File: config.mk
export PLATFORM = ihp-sg13g2
export DESIGN_NAME = dout_unpacker_flat
export DESIGN_NICKNAME = d
export VERILOG_FILES = /design/src/rtl/dout_unpack_pkg.sv /design/src/rtl/dout_unpack_if.sv /design/src/rtl/dout_unpack_xor.sv /design/src/rtl/dout_unpacker.sv /design/src/flat_wrapper.sv
export SDC_FILE = /design/constraint.sdc
export NUM_CORES = 1
export LEC_CHECK = 0
export BUFFER_PORTS_ARGS = -buffer_cell sg13g2_buf_2
export CAP_MARGIN = 20
export CORE_ASPECT_RATIO = 0.8
export CORE_MARGIN = 20
export CORE_UTILIZATION = 55
export CTS_CLUSTER_DIAMETER = 120
export DETAILED_ROUTE_END_ITERATION = 8
export PLACE_DENSITY = 0.82
export SYNTH_ARGS = -nofsm -noshare
export SYNTH_HDL_FRONTEND = slang
export SYNTH_SLANG_ARGS = --single-unit
File: constraint.sdc
create_clock -name clk -period 25.1 [get_ports clk]
set_clock_uncertainty 0.1 [all_clocks]
set_input_delay 6.275 -clock clk [delete_from_list [all_inputs] [get_ports clk]]
set_output_delay 6.275 -clock clk [all_outputs]
set_load 0.005 [all_outputs]
File: src/rtl/dout_unpack_pkg.sv
// rtl/dout_unpack_pkg.sv - shared widths, FSM state and beat-counter types for dout_unpacker
// Purpose: single source of the stream widths and types used by every dout_unpack file.
// Ports: none (package).
package dout_unpack_pkg;

  localparam int WORD_W    = 32;
  localparam int IN_W      = 256;
  localparam int NUM_BEATS = IN_W / WORD_W;
  localparam int CNT_W     = $clog2(NUM_BEATS + 1);
  localparam int IDX_W     = $clog2(NUM_BEATS);

  typedef logic [CNT_W-1:0] beat_cnt_t;

  typedef enum logic {
    IDLE = 1'b0,
    SEND = 1'b1
  } state_t;

endpackage

File: src/rtl/dout_unpack_if.sv
// rtl/dout_unpack_if.sv - vld/busy stream interface used on both sides of dout_unpacker
// Purpose: one stream of W-bit words with valid, backpressure and end-of-packet marker.
// Ports: vld (master->slave), data (master->slave), last (master->slave), busy (slave->master).
interface dout_unpack_if #(
  parameter int W = 32
);

  logic         vld;
  logic         busy;
  logic         last;
  logic [W-1:0] data;

  modport master(output vld, output data, output last, input busy);
  modport slave (input vld, input data, input last, output busy);

endinterface

File: src/rtl/dout_unpack_xor.sv
// rtl/dout_unpack_xor.sv - running XOR of transferred data beats for the checksum beat
// Purpose: registered XOR accumulator, cleared when a new word loads.
// Ports: clk, rst (async, active-high), clear (new word loaded), en (data beat transfers),
//        word (beat being transferred), acc (XOR of data beats transferred so far).
module dout_unpack_xor
  import dout_unpack_pkg::*;
(
  input  logic              clk,
  input  logic              rst,
  input  logic              clear,
  input  logic              en,
  input  logic [WORD_W-1:0] word,
  output logic [WORD_W-1:0] acc
);

  always_ff @(posedge clk or posedge rst) begin
    if (rst) begin
      acc <= '0;
    end else if (clear) begin
      acc <= '0;
    end else if (en) begin
      acc <= acc ^ word;
    end
  end

endmodule

File: src/rtl/dout_unpacker.sv
// rtl/dout_unpacker.sv - replays one 256-bit result word as eight 32-bit beats
// Purpose: accept an IN_W word on in_s, emit NUM_BEATS WORD_W beats on out_m (LSB word
//          first) with last on the final beat; the next word may load on the final beat's
//          transfer edge so packets stream without a bubble.
// Optional feature: DOUT_UNPACK_CHECKSUM_EN appends a ninth beat holding the XOR of the
//          eight data words, and last moves to that beat.
// Ports: clk, rst (async, active-high), in_s (slave: vld/data in, busy out),
//        out_m (master: vld/data/last out, busy in).
module dout_unpacker
  import dout_unpack_pkg::*;
(
  input  logic          clk,
  input  logic          rst,
  dout_unpack_if.slave  in_s,
  dout_unpack_if.master out_m
);

`ifdef DOUT_UNPACK_CHECKSUM_EN
  localparam beat_cnt_t LAST_BEAT = beat_cnt_t'(NUM_BEATS);
`else
  localparam beat_cnt_t LAST_BEAT = beat_cnt_t'(NUM_BEATS - 1);
`endif

  state_t            state;
  beat_cnt_t         cnt;
  logic [IN_W-1:0]   buf_q;

  logic              last_beat;
  logic              in_xfer;
  logic              out_xfer;
  beat_cnt_t         cnt_nxt;
  logic [IDX_W-1:0]  idx_nxt;
  logic [WORD_W-1:0] word_nxt;

  assign last_beat = (cnt == LAST_BEAT);

  // Ready for a new word in IDLE, or in SEND only when the final beat leaves this edge.
  assign in_s.busy = rst || (state == SEND && !(last_beat && !out_m.busy));
  assign in_xfer   = in_s.vld && !in_s.busy;
  assign out_xfer  = out_m.vld && !out_m.busy;

  assign cnt_nxt = cnt + beat_cnt_t'(1);
  // Truncation only aliases on the checksum index, which word_nxt never reads from buf_q.
  assign idx_nxt = cnt_nxt[IDX_W-1:0];

`ifdef DOUT_UNPACK_CHECKSUM_EN
  logic [WORD_W-1:0] acc;

  // Checksum beat itself is excluded: only data beats feed the accumulator.
  dout_unpack_xor u_xor (
    .clk   (clk),
    .rst   (rst),
    .clear (in_xfer),
    .en    (out_xfer && !last_beat),
    .word  (out_m.data),
    .acc   (acc)
  );

  // acc excludes the beat leaving now, so fold it in for the checksum value.
  assign word_nxt = (cnt_nxt == beat_cnt_t'(NUM_BEATS)) ? (acc ^ out_m.data)
                                                        : buf_q[WORD_W*idx_nxt +: WORD_W];
`else
  assign word_nxt = buf_q[WORD_W*idx_nxt +: WORD_W];
`endif

  always_ff @(posedge clk or posedge rst) begin
    if (rst) begin
      state      <= IDLE;
      cnt        <= '0;
      buf_q      <= '0;
      out_m.vld  <= 1'b0;
      out_m.last <= 1'b0;
      out_m.data <= '0;
    end else if (in_xfer) begin
      // Covers both a load from IDLE and the zero-bubble reload on the final beat.
      state      <= SEND;
      cnt        <= '0;
      buf_q      <= in_s.data;
      out_m.vld  <= 1'b1;
      out_m.last <= (LAST_BEAT == '0);
      out_m.data <= in_s.data[WORD_W-1:0];
    end else if (out_xfer) begin
      if (last_beat) begin
        state      <= IDLE;
        out_m.vld  <= 1'b0;
        out_m.last <= 1'b0;
      end else begin
        cnt        <= cnt_nxt;
        out_m.data <= word_nxt;
        out_m.last <= (cnt_nxt == LAST_BEAT);
      end
    end
  end

endmodule

File: src/flat_wrapper.sv
// flat-port wrapper written by rule: the top's interface ports become plain ports
module dout_unpacker_flat import dout_unpack_pkg::*;
  (clk, rst, in_s_vld, in_s_data, in_s_last, in_s_busy, out_m_vld, out_m_data, out_m_last, out_m_busy);
  dout_unpack_if #(.W(IN_W)) in_s_i ();
  dout_unpack_if #(.W(WORD_W)) out_m_i ();
  input  logic clk;
  input  logic rst;
  input wire logic [$bits(in_s_i.vld)-1:0] in_s_vld;
  input wire logic [$bits(in_s_i.data)-1:0] in_s_data;
  input wire logic [$bits(in_s_i.last)-1:0] in_s_last;
  output wire logic [$bits(in_s_i.busy)-1:0] in_s_busy;
  output wire logic [$bits(out_m_i.vld)-1:0] out_m_vld;
  output wire logic [$bits(out_m_i.data)-1:0] out_m_data;
  output wire logic [$bits(out_m_i.last)-1:0] out_m_last;
  input wire logic [$bits(out_m_i.busy)-1:0] out_m_busy;
  assign in_s_i.vld = in_s_vld;
  assign in_s_i.data = in_s_data;
  assign in_s_i.last = in_s_last;
  assign in_s_busy = in_s_i.busy;
  assign out_m_vld = out_m_i.vld;
  assign out_m_data = out_m_i.data;
  assign out_m_last = out_m_i.last;
  assign out_m_i.busy = out_m_busy;
  dout_unpacker u_core (.clk(clk), .rst(rst), .in_s(in_s_i), .out_m(out_m_i));
endmodule
-- After elaboration in Yosys (flattened, before gate mapping)
Index checks and enable logic that the tools add are counted.
- ROM bits: 0
- word-level logic and storage cells: 34
- bits in latches: 0
- output and inout bits: 35
- memories: 0
- bits in writable memories: 0
- bits in registers: 294
- input port bits: 261
- reductions and logical operators: 12
- muxes and demuxes: 12
- divide/modulo/power cells: 0
- shift operators: 1
- bitwise logic cells: 0
- add/sub/neg operators: 1
- equality and inequality tests: 3
- order comparisons: 0
- multipliers: 0
- operator list (cell ; count):
    variable part select 256 x 9 -> 32 bit ; 1
    two-way mux 32 bit ; 3
    two-way mux 4 bit ; 3
    == test 4 x 3 -> 1 bit, second input constant ; 2
    two-way mux 1 bit ; 6
    adder 4 x 1 -> 4 bit, second input constant ; 1
    logical AND 1 bit ; 4
    AND reduction 2 bit ; 2
    nonzero test 2 bit ; 2
    logical NOT 1 bit ; 3
    inequality test 2 bit, second input constant ; 1
    logical OR 1 bit ; 1

-- Longest topological paths before layout
Gate-level depths: netlist of the first run.
- depth in word-level cells: 9
- gate-level depth with buffers: 8
- gate-level depth less buffers: 5

-- Worst setup path after synthesis of the first run
Ideal clock, no wire load.
- path kind: input port to output port
- start: input port rst
- end: output port in_s_busy
- data arrival time: 10.894 ns
- path slack: 7.831 ns
- path buffers: 0
- stages: 2
- required time: 18.725 ns
- cell sequence: inv_1 -> nand2_1
- longest elaborated chain between the ends: 1
- ends and longest elaborated chain (element ; line ; source):
    start, declared ; flat_wrapper.sv:7 ; input logic rst;
    logical OR 1 bit ; dout_unpacker.sv:38 ; assign in_s.busy = rst || (state == SEND && !(last_beat && !out_m.busy));
    end, declared ; flat_wrapper.sv:11 ; output wire logic [$bits(in_s_i.busy)-1:0] in_s_busy;
Every way passes these cells.

-- Worst setup path in the final report of the first run
- start: input port out_m_busy
- end: output port in_s_busy
- longest elaborated chain between the ends: 5
- ends and longest elaborated chain (element ; line ; source):
    start, declared ; flat_wrapper.sv:15 ; input wire logic [$bits(out_m_i.busy)-1:0] out_m_busy;
    logical NOT 1 bit ; dout_unpacker.sv:38 ;
    logical AND 1 bit ; dout_unpacker.sv:38 ;
    logical NOT 1 bit ; dout_unpacker.sv:38 ;
    logical AND 1 bit ; dout_unpacker.sv:38 ;
    logical OR 1 bit ; dout_unpacker.sv:38 ;
Every way passes these cells.

==> results of run 1 <==
==> per-stage QoR <==
step	area (um2)	worst slack, ps	hold WS (ps)
floorplan	24900	7830	188
finish	29600	11710	212
CTS	29600	11740	214
global route	29600	11660	223
detailed placement	27600	11760	206
global placement	27600	11810	199
==> final cells by class <==
type	count	area, um2
clock buffers	49	2030
clock inverters	1	7.26
fillers	1983	14400
inverters	2	10.9
multi-input cells	745	9330
flip-flops and latches	294	14400
repair buffers	453	3820
==> critical path, stage by stage <==
cell and delay (ps):
buf_2 70, nand3b_1 180, o21ai_1 280, nand2_1 110, buf_2 90
==> synthesized netlist by cell type <==
cell      count
nand3_1      53
dfrbpq_1    294
a21oi_1      67
nor2_2        1
a21o_1       18
nor2b_1      67
a21oi_2       1
nand2_1      62
mux2_1      274
a22oi_1      66
buf_2        18
inv_1         2
buf_16        1
nor3_1        1
buf_4         7
nor2_1        5
nand3b_1      1
xor2_1        1
o21ai_1      81
and3_1        1
and2_1        4
buf_8        24
xnor2_1       1
buf_1        41
nand2b_1     41
==> cells by family (layout without fill, tap and decap cells) <==
| kind of cell | after synthesis | in the layout |
|---|---|---|
| flip-flops | 294 | 294 |
| multiplexers | 274 | 274 |
| AND/OR/NAND/NOR | 236 | 236 |
| AO/OA/AOI/OAI | 233 | 233 |
| buffers and inverters | 93 | 505 |
| XOR/XNOR | 2 | 2 |
==> placed cells by master (no fill, tap or decap), drive strengths merged, types with 3 or more instances in the layout <==
cell / n
nor2b: 67
o21ai: 81
a21o: 18
dfrbpq: 294
nand2b: 41
mux2: 274
buf: 502
a21oi: 68
nor2: 6
nand3: 53
inv: 3
a22oi: 66
and2: 4
nand2: 62
==> power by group <==
part,internal (W),switching [W]
sequential,0.000953,0.0000822
clock,0.000257,0.000135
combinational,0.000258,0.000237
==> metal layers <==
layer,up-vias,track usage,share of wire
Metal5,-,0,0.00022
Metal4,4,0.00158,0.020
Metal3,176,0.175,0.44
Metal2,4659,0.279,0.54
Metal1,5096,-,-
==> sequential cells by signal (all words and copies together), names as in the netlist <==
name and cells:
u_core.cnt 4, u_core.out_m.vld 1, u_core.out_m.data 32, u_core.out_m.last 1
u_core.buf_q 256
==> worst min path at each step <==
| stage | startpoint | cells past startpoint | to |
|---|---|---|---|
| global route | u_core.buf_q[55]$_DFFE_PP0P_ | 1 | u_core.buf_q[55]$_DFFE_PP0P_ |
| detailed placement | u_core.out_m.data[5]$_DFFE_PP0P_ | 2 | u_core.out_m.data[5]$_DFFE_PP0P_ |
| global placement | u_core.out_m.data[6]$_DFFE_PP0P_ | 2 | u_core.out_m.data[6]$_DFFE_PP0P_ |
| CTS | u_core.buf_q[61]$_DFFE_PP0P_ | 1 | u_core.buf_q[61]$_DFFE_PP0P_ |
| finish | u_core.buf_q[61]$_DFFE_PP0P_ | 1 | u_core.buf_q[61]$_DFFE_PP0P_ |
| floorplan | u_core.out_m.data[0]$_DFFE_PP0P_ | 2 | u_core.out_m.data[0]$_DFFE_PP0P_ |
==> results.json, run 1 <==
{
  "status": "completed",
  "yosysTopAreaCell": "dfrbpq_1",
  "tap_cells": 0,
  "cts_hold_buf": 0,
  "hold_path_class": "reg -> reg",
  "post_cts.repair.setup_buffers": 0,
  "crit_fanout": 4,
  "drv_fanout": 0,
  "wl_per_cell_um": 35.7,
  "power.density_mw_per_mm2": 65.0,
  "drcViolationCount": 0,
  "synthSimpleGateAreaFrac": 0.0814,
  "clk_pin_slew_ps": 20,
  "via_count": 9935,
  "synthCells": 1132,
  "setup-violations-final": 0,
  "synthMuxAreaShare": 0.200,
  "worstMarginPinSlew_ps": 394,
  "io_buffers": 294,
  "wl_metal3_mm": 24.3,
  "yosysWarnings": 1,
  "root_buffer": "buf_8",
  "cp-start-kind": "input port",
  "metal2_length_mm": 29.7,
  "setup_tns_ps": 0,
  "drt-initial-drc-count": 586,
  "die_h_um": 230,
  "wl_metal4_mm": 1.12,
  "reg2reg_slack_ps": 22290,
  "grt_overflow_total": 0,
  "wl_mm": 55.1,
  "clk_latency_ps": 310,
  "crit_path_end_kind": "primary output",
  "gp_congestion": 0.576,
  "final_cell_count_no_fill": 1544,
  "netlist_area_mm2": 0.0249,
  "core_mm2": 0.0440,
  "rsz0062_at_grt": "no",
  "antenna_cells": 0,
  "num_rows": 49,
  "rr_endpoint": "u_core.buf_q[108]$_DFFE_PP0P_",
  "drv_slew": 0,
  "synth_top_cell_area_share": 0.578,
  "synth_nets": 1393,
  "first_pass_iters": 4,
  "slew_headroom": 0.843,
  "clockBufferDepth": 3,
  "ant_nets": 0,
  "peakVddDrop_mv": 0.827,
  "boundaryPins": 296,
  "crit_start": "out_m_busy",
  "nets": 1803,
  "cts_tree": "built",
  "via_per_inst": 6.43,
  "area_growth_pct": 18.8,
  "finalHoldViolCount": 0,
  "synth-seq-area-share": 0.578,
  "die-area_mm2": 0.0640,
  "grt_pass1_vias": 10700,
  "drive_gt1_frac": 0.224,
  "cts-resized-gates": 0,
  "grt_pass1_wl_mm": 81.4,
  "maxCapViolCount": 0,
  "placed_cells": 1494,
  "cts_buffers": 46,
  "worstSetupPathType": "in -> out",
  "reg2reg_from": "u_core.cnt[0]$_DFFE_PP0P_",
  "synth_cell_types": 25,
  "synth_comb_area_leader": "multiplexers",
  "hpwl_mm": 44.2,
  "start_util": 0.566,
  "finalPower_w": 0.00192,
  "die_x_um": 278,
  "p_leak_nw": 1130,
  "htreeDepth": 3,
  "antenna_found_initial": 0,
  "fin_crit_ps": 13390,
  "cts.sinks": 294,
  "r2r_cells": 10,
  "synth_compound_area_frac": 0.0924,
  "grt_max_degree": 9,
  "avgSynthCellArea_um2": 22.0,
  "period_share": 0.533,
  "yosys-top-cells-area": "dfrbpq_1 58%, mux2_1 20%, o21ai_1 2.9%",
  "grt.total_usage": 0.111,
  "crit_arrival_ps": 7010,
  "final_util": 0.673,
  "crit_end": "in_s_busy",
  "fmax_mhz": 74.7,
  "worstPathRequired_ps": 18720,
  "synth_xor_xnor_area_share": 0.00117,
  "synth_seq_cells": 294
}
(Power assumes the default switching activity.)
==> inputs of run 2 (changes only) <==
CORE_UTILIZATION = 50   (was 55)
PLACE_DENSITY = 0.78   (was 0.82)
clock period = 11.6 ns   (was 25.1 ns; I/O delays follow)
==> run 2 against run 1 <==
Routed wire length increased by 3.0%. First-iteration DRC count fell by 12%. Clock power grew 120%. Largest cell class unchanged. Core utilization down 6.7 points. Global-route usage shrank 0.65 points. Critical endpoint unchanged. Via count grew 0.25%. Sequential share of layout area shrank 0.060 points. Die area increased by 8.4%.
==> results.json, run 2 (synthesis results as in run 1) <==
{
  "status": "completed",
  "drv_slew": 0,
  "reg2reg_from": "u_core.cnt[0]$_DFFE_PP0P_",
  "die_x_um": 290,
  "worstMarginPinSlew_ps": 441,
  "whs_ps": 212,
  "io_buffers": 294,
  "cts-resized-gates": 0,
  "slowest_stage": "o21ai_1",
  "crit_end": "in_s_busy",
  "crit_start": "out_m_busy",
  "start_util": 0.509,
  "clk_latency_ps": 310,
  "setup-violations-final": 0,
  "via_per_inst": 6.43,
  "worstPathRequired_ps": 8600,
  "core_mm2": 0.0490,
  "post_cts.repair.setup_buffers": 0,
  "root_buffer": "buf_8",
  "die-area_mm2": 0.0694,
  "wl_per_cell_um": 36.6,
  "crit_path_cell_trace": "buf_2, nand3b_1, o21ai_1, nand2_1, buf_2",
  "crit_fanout": 4,
  "p_leak_nw": 1440,
  "nets": 1808,
  "antenna_cells": 0,
  "worstSetupPathType": "in -> out",
  "layout_common_cells": "294 x buf_2, 294 x dfrbpq_1, 274 x mux2_1",
  "cts_hold_buf": 0,
  "clockBufferDepth": 3,
  "crit_arrival_ps": 3630,
  "grt_pass1_wl_mm": 83.5,
  "slew_headroom": 0.824,
  "cts_tree": "built",
  "wl_mm": 56.8,
  "crit_path_end_kind": "primary output",
  "largest_register": "u_core.buf_q",
  "maxCapViolCount": 0,
  "fin_crit_ps": 6630,
  "cp-start-kind": "input port",
  "grt_pass1_vias": 10800,
  "period_share": 0.572,
  "first_pass_iters": 4,
  "ant_nets": 0,
  "hpwl_mm": 45.0,
  "fmax_mhz": 151,
  "tap_cells": 0,
  "crit_family": "compound AO/OA/AOI/OAI gates",
  "die_h_um": 240,
  "drcViolationCount": 0,
  "reg2reg_slack_ps": 8750,
  "cpMostUsedCell": "buf_2",
  "rr_endpoint": "u_core.buf_q[113]$_DFFE_PP0P_",
  "rsz0062_at_grt": "no",
  "finalHoldViolCount": 0,
  "top_regs": "u_core.buf_q x256, u_core.out_m.data x32, u_core.cnt x4",
  "hold_path_class": "reg -> reg",
  "r2r_cells": 11,
  "drv_fanout": 0,
  "htreeDepth": 3,
  "area_growth_pct": 18.9,
  "power.density_mw_per_mm2": 140,
  "grt_overflow_total": 0,
  "num-fill-cells": 2382,
  "num_rows": 52,
  "path_buf_inv": 2,
  "via_count": 9960,
  "antenna_found_initial": 0,
  "drt-initial-drc-count": 517,
  "peakVddDrop_mv": 1.72,
  "gp_congestion": 0.575,
  "largest_reg_flops": 256,
  "grt_max_degree": 9,
  "cp_slowest_stage_delay_ps": 290,
  "boundaryPins": 296,
  "path_depth": 5,
  "grt.total_usage": 0.105,
  "drive_gt1_frac": 0.223,
  "cts_buffers": 46,
  "hold_depth": 1,
  "clk_pin_slew_ps": 30,
  "cts.sinks": 294,
  "setup_tns_ps": 0
}
-- run 2: where the power goes --
group	switching, W	internal [W]	total (W)
sequential	0.000172	0.00206	0.00223
clock	0.000298	0.000557	0.000856
combinational	0.000512	0.000541	0.00105
total	0.000982	0.00316	0.00414
-- run 2: worst min path at each step --
stage                                        endpoint                              start  slack (ps)
global route            u_core.buf_q[122]$_DFFE_PP0P_      u_core.buf_q[122]$_DFFE_PP0P_         220
finish                  u_core.buf_q[191]$_DFFE_PP0P_      u_core.buf_q[191]$_DFFE_PP0P_         210
detailed placement       u_core.buf_q[36]$_DFFE_PP0P_       u_core.buf_q[36]$_DFFE_PP0P_         210
floorplan            u_core.out_m.data[0]$_DFFE_PP0P_   u_core.out_m.data[0]$_DFFE_PP0P_         190
global placement    u_core.out_m.data[14]$_DFFE_PP0P_  u_core.out_m.data[14]$_DFFE_PP0P_         200
CTS                      u_core.buf_q[36]$_DFFE_PP0P_       u_core.buf_q[36]$_DFFE_PP0P_         210
-- run 2: per-layer routing --
metal / global-route usage / vias up / routed length, um
Metal1: - / 5103 / -
Metal2: 0.258 / 4721 / 30400
Metal3: 0.169 / 134 / 25600
Metal4: 0.000866 / 2 / 699
Metal5: 0 / - / 4
-- run 2: area by class of cell --
class | instances | area [um2] | area share
Clock buffer | 49 | 2030 | 0.0684
Clock inverter | 1 | 7.26 | 0.000245
Inverter | 2 | 10.9 | 0.000367
Multi-Input combinational cell | 745 | 9330 | 0.315
Sequential cell | 294 | 14400 | 0.486
Timing Repair Buffer | 458 | 3860 | 0.130
-- run 2: worst reg2reg max path, stage delays in order, from the launching register on --
cell	delay, ps
dfrbpq_1	180
nand3b_1	140
o21ai_1	290
and2_1	230
buf_1	180
buf_1	200
buf_1	230
buf_1	240
buf_1	250
buf_1	250
buf_1	220
mux2_1	210
-- run 2: stage by stage --
| step | setup WS (ps) | cells | cell area, um2 | total power (W) | util |
|---|---|---|---|---|---|
| global placement | 5040 | 1499 | 27600 | 0.00324 | 0.564 |
| finish | 4970 | 1549 | 29600 | 0.00414 | 0.605 |
| CTS | 5010 | 1549 | 29600 | 0.00414 | 0.605 |
| floorplan | 1080 | 1132 | 24900 | 0.00302 | - |
| detailed placement | 5030 | 1499 | 27600 | 0.00328 | 0.564 |
| global route | 4910 | 1549 | 29600 | 0.00431 | 0.605 |
==> inputs of run 3 (changes only) <==
CORE_UTILIZATION = 55   (was 50)
PLACE_DENSITY = 0.82   (was 0.78)
clock period = 6.8 ns   (was 11.6 ns; I/O delays follow)
==> run 3 against run 2 <==
Register-to-register slack lost 4500 ps. Clock power grew 68%. Sequential power grew 71%. Cell count shrank 0.13%. Critical path type unchanged. Largest power group unchanged. Highest routed layer is now Metal4.
==> results.json, run 3 (synthesis results as in run 1) <==
{
  "core_mm2": 0.0440,
  "boundaryPins": 296,
  "p_leak_nw": 1140,
  "grt.total_usage": 0.108,
  "peakVddDrop_mv": 2.84,
  "wl_per_cell_um": 35.2,
  "layout_common_cells": "295 x buf_2, 294 x dfrbpq_1, 274 x mux2_1",
  "top_regs": "u_core.buf_q x256, u_core.out_m.data x32, u_core.cnt x4",
  "worstPathRequired_ps": 5000,
  "crit_arrival_ps": 2470,
  "worstSetupPathType": "in -> out",
  "die_h_um": 230,
  "grt_pass1_vias": 10500,
  "hold_path_class": "reg -> reg",
  "antenna_found_initial": 0,
  "cts-resized-gates": 0,
  "die-area_mm2": 0.0640,
  "drv_fanout": 0,
  "hpwl_mm": 44.0,
  "status": "completed",
  "worstMarginPinSlew_ps": 430,
  "die_x_um": 278,
  "antenna_cells": 0,
  "grt_overflow_total": 0,
  "largest_register": "u_core.buf_q",
  "tap_cells": 0,
  "setup-violations-final": 0,
  "htreeDepth": 3,
  "io_buffers": 294,
  "cp-start-kind": "input port",
  "fin_crit_ps": 4270,
  "power.density_mw_per_mm2": 237,
  "cts.sinks": 294,
  "start_util": 0.566,
  "largest_reg_flops": 256,
  "area_growth_pct": 18.9,
  "final_util": 0.673,
  "grt_pass1_wl_mm": 79.1,
  "gp_congestion": 0.571,
  "maxCapViolCount": 0,
  "setup_tns_ps": 0,
  "via_count": 9837,
  "cts_hold_buf": 0,
  "clk_latency_ps": 300,
  "cts_buffers": 46,
  "finalHoldViolCount": 0,
  "crit_path_end_kind": "primary output",
  "period_share": 0.628,
  "rsz0062_at_grt": "no",
  "post_cts.repair.setup_buffers": 0,
  "crit_fanout": 4,
  "drive_gt1_frac": 0.225,
  "root_buffer": "buf_8",
  "drt-initial-drc-count": 484,
  "fmax_mhz": 234,
  "slew_headroom": 0.828,
  "clk_pin_slew_ps": 20,
  "first_pass_iters": 4,
  "cts_tree": "built",
  "num_rows": 49,
  "via_per_inst": 6.36,
  "drv_slew": 0,
  "wl_mm": 54.5,
  "ant_nets": 0,
  "clockBufferDepth": 3,
  "whs_ps": 212,
  "layout_commonest_cell": "buf_2",
  "nets": 1806,
  "reg2reg_slack_ps": 4210,
  "drcViolationCount": 0,
  "grt_max_degree": 9
}
## run 3: cell types whose count changed in the layout (fill, tap and decap cells not counted), sizes merged
cell	previous run	this run
buf	507	505
## run 3: cell type report
cell class                 instances  area [um2]
clock inverter                     1        7.26
inverter                           2        12.7
sequential                       294       14400
fill                            1950       14400
clock buffer                      49        2030
timing repair buffer             456        3840
multi-input combinational        745        9330
## run 3: per-stage QoR
stage	cells	total power [W]	area, um2	setup WS (ps)
floorplan	1132	0.00512	24900	921
global placement	1497	0.00550	27600	2610
detailed placement	1497	0.00558	27600	2570
CTS	1547	0.00703	29600	2570
global route	1547	0.00731	29600	2480
finish	1547	0.00702	29600	2530
## run 3: power breakdown
part           internal, W  switching (W)
clock network     0.000949       0.000493
logic             0.000921       0.000841
registers          0.00351       0.000301
total              0.00538        0.00164
## run 3: final timing paths
check                                                   start  cells past startpoint                            end
worst max-delay path                               out_m_busy                      5                      in_s_busy
worst min-delay path            u_core.buf_q[172]$_DFFE_PP0P_                      1  u_core.buf_q[172]$_DFFE_PP0P_
worst max register to register      u_core.cnt[0]$_DFFE_PP0P_                      9   u_core.buf_q[46]$_DFFE_PP0P_
worst min register to register  u_core.buf_q[172]$_DFFE_PP0P_                      1  u_core.buf_q[172]$_DFFE_PP0P_
max in group asynchronous                                 rst                     11   u_core.buf_q[41]$_DFFE_PP0P_
min in group asynchronous                                 rst                      3  u_core.buf_q[150]$_DFFE_PP0P_
## run 3: layer usage
| metal | global-route usage | wire [um] |
|---|---|---|
| Metal4 | 0.000963 | 1100 |
| Metal5 | 0 | 0 |
| Metal3 | 0.174 | 24300 |
| Metal2 | 0.271 | 29100 |
## run 3: critical path: stages
cell	delay, ps
buf_2	70
nand3b_1	160
o21ai_1	330
nand2_1	110
buf_2	90
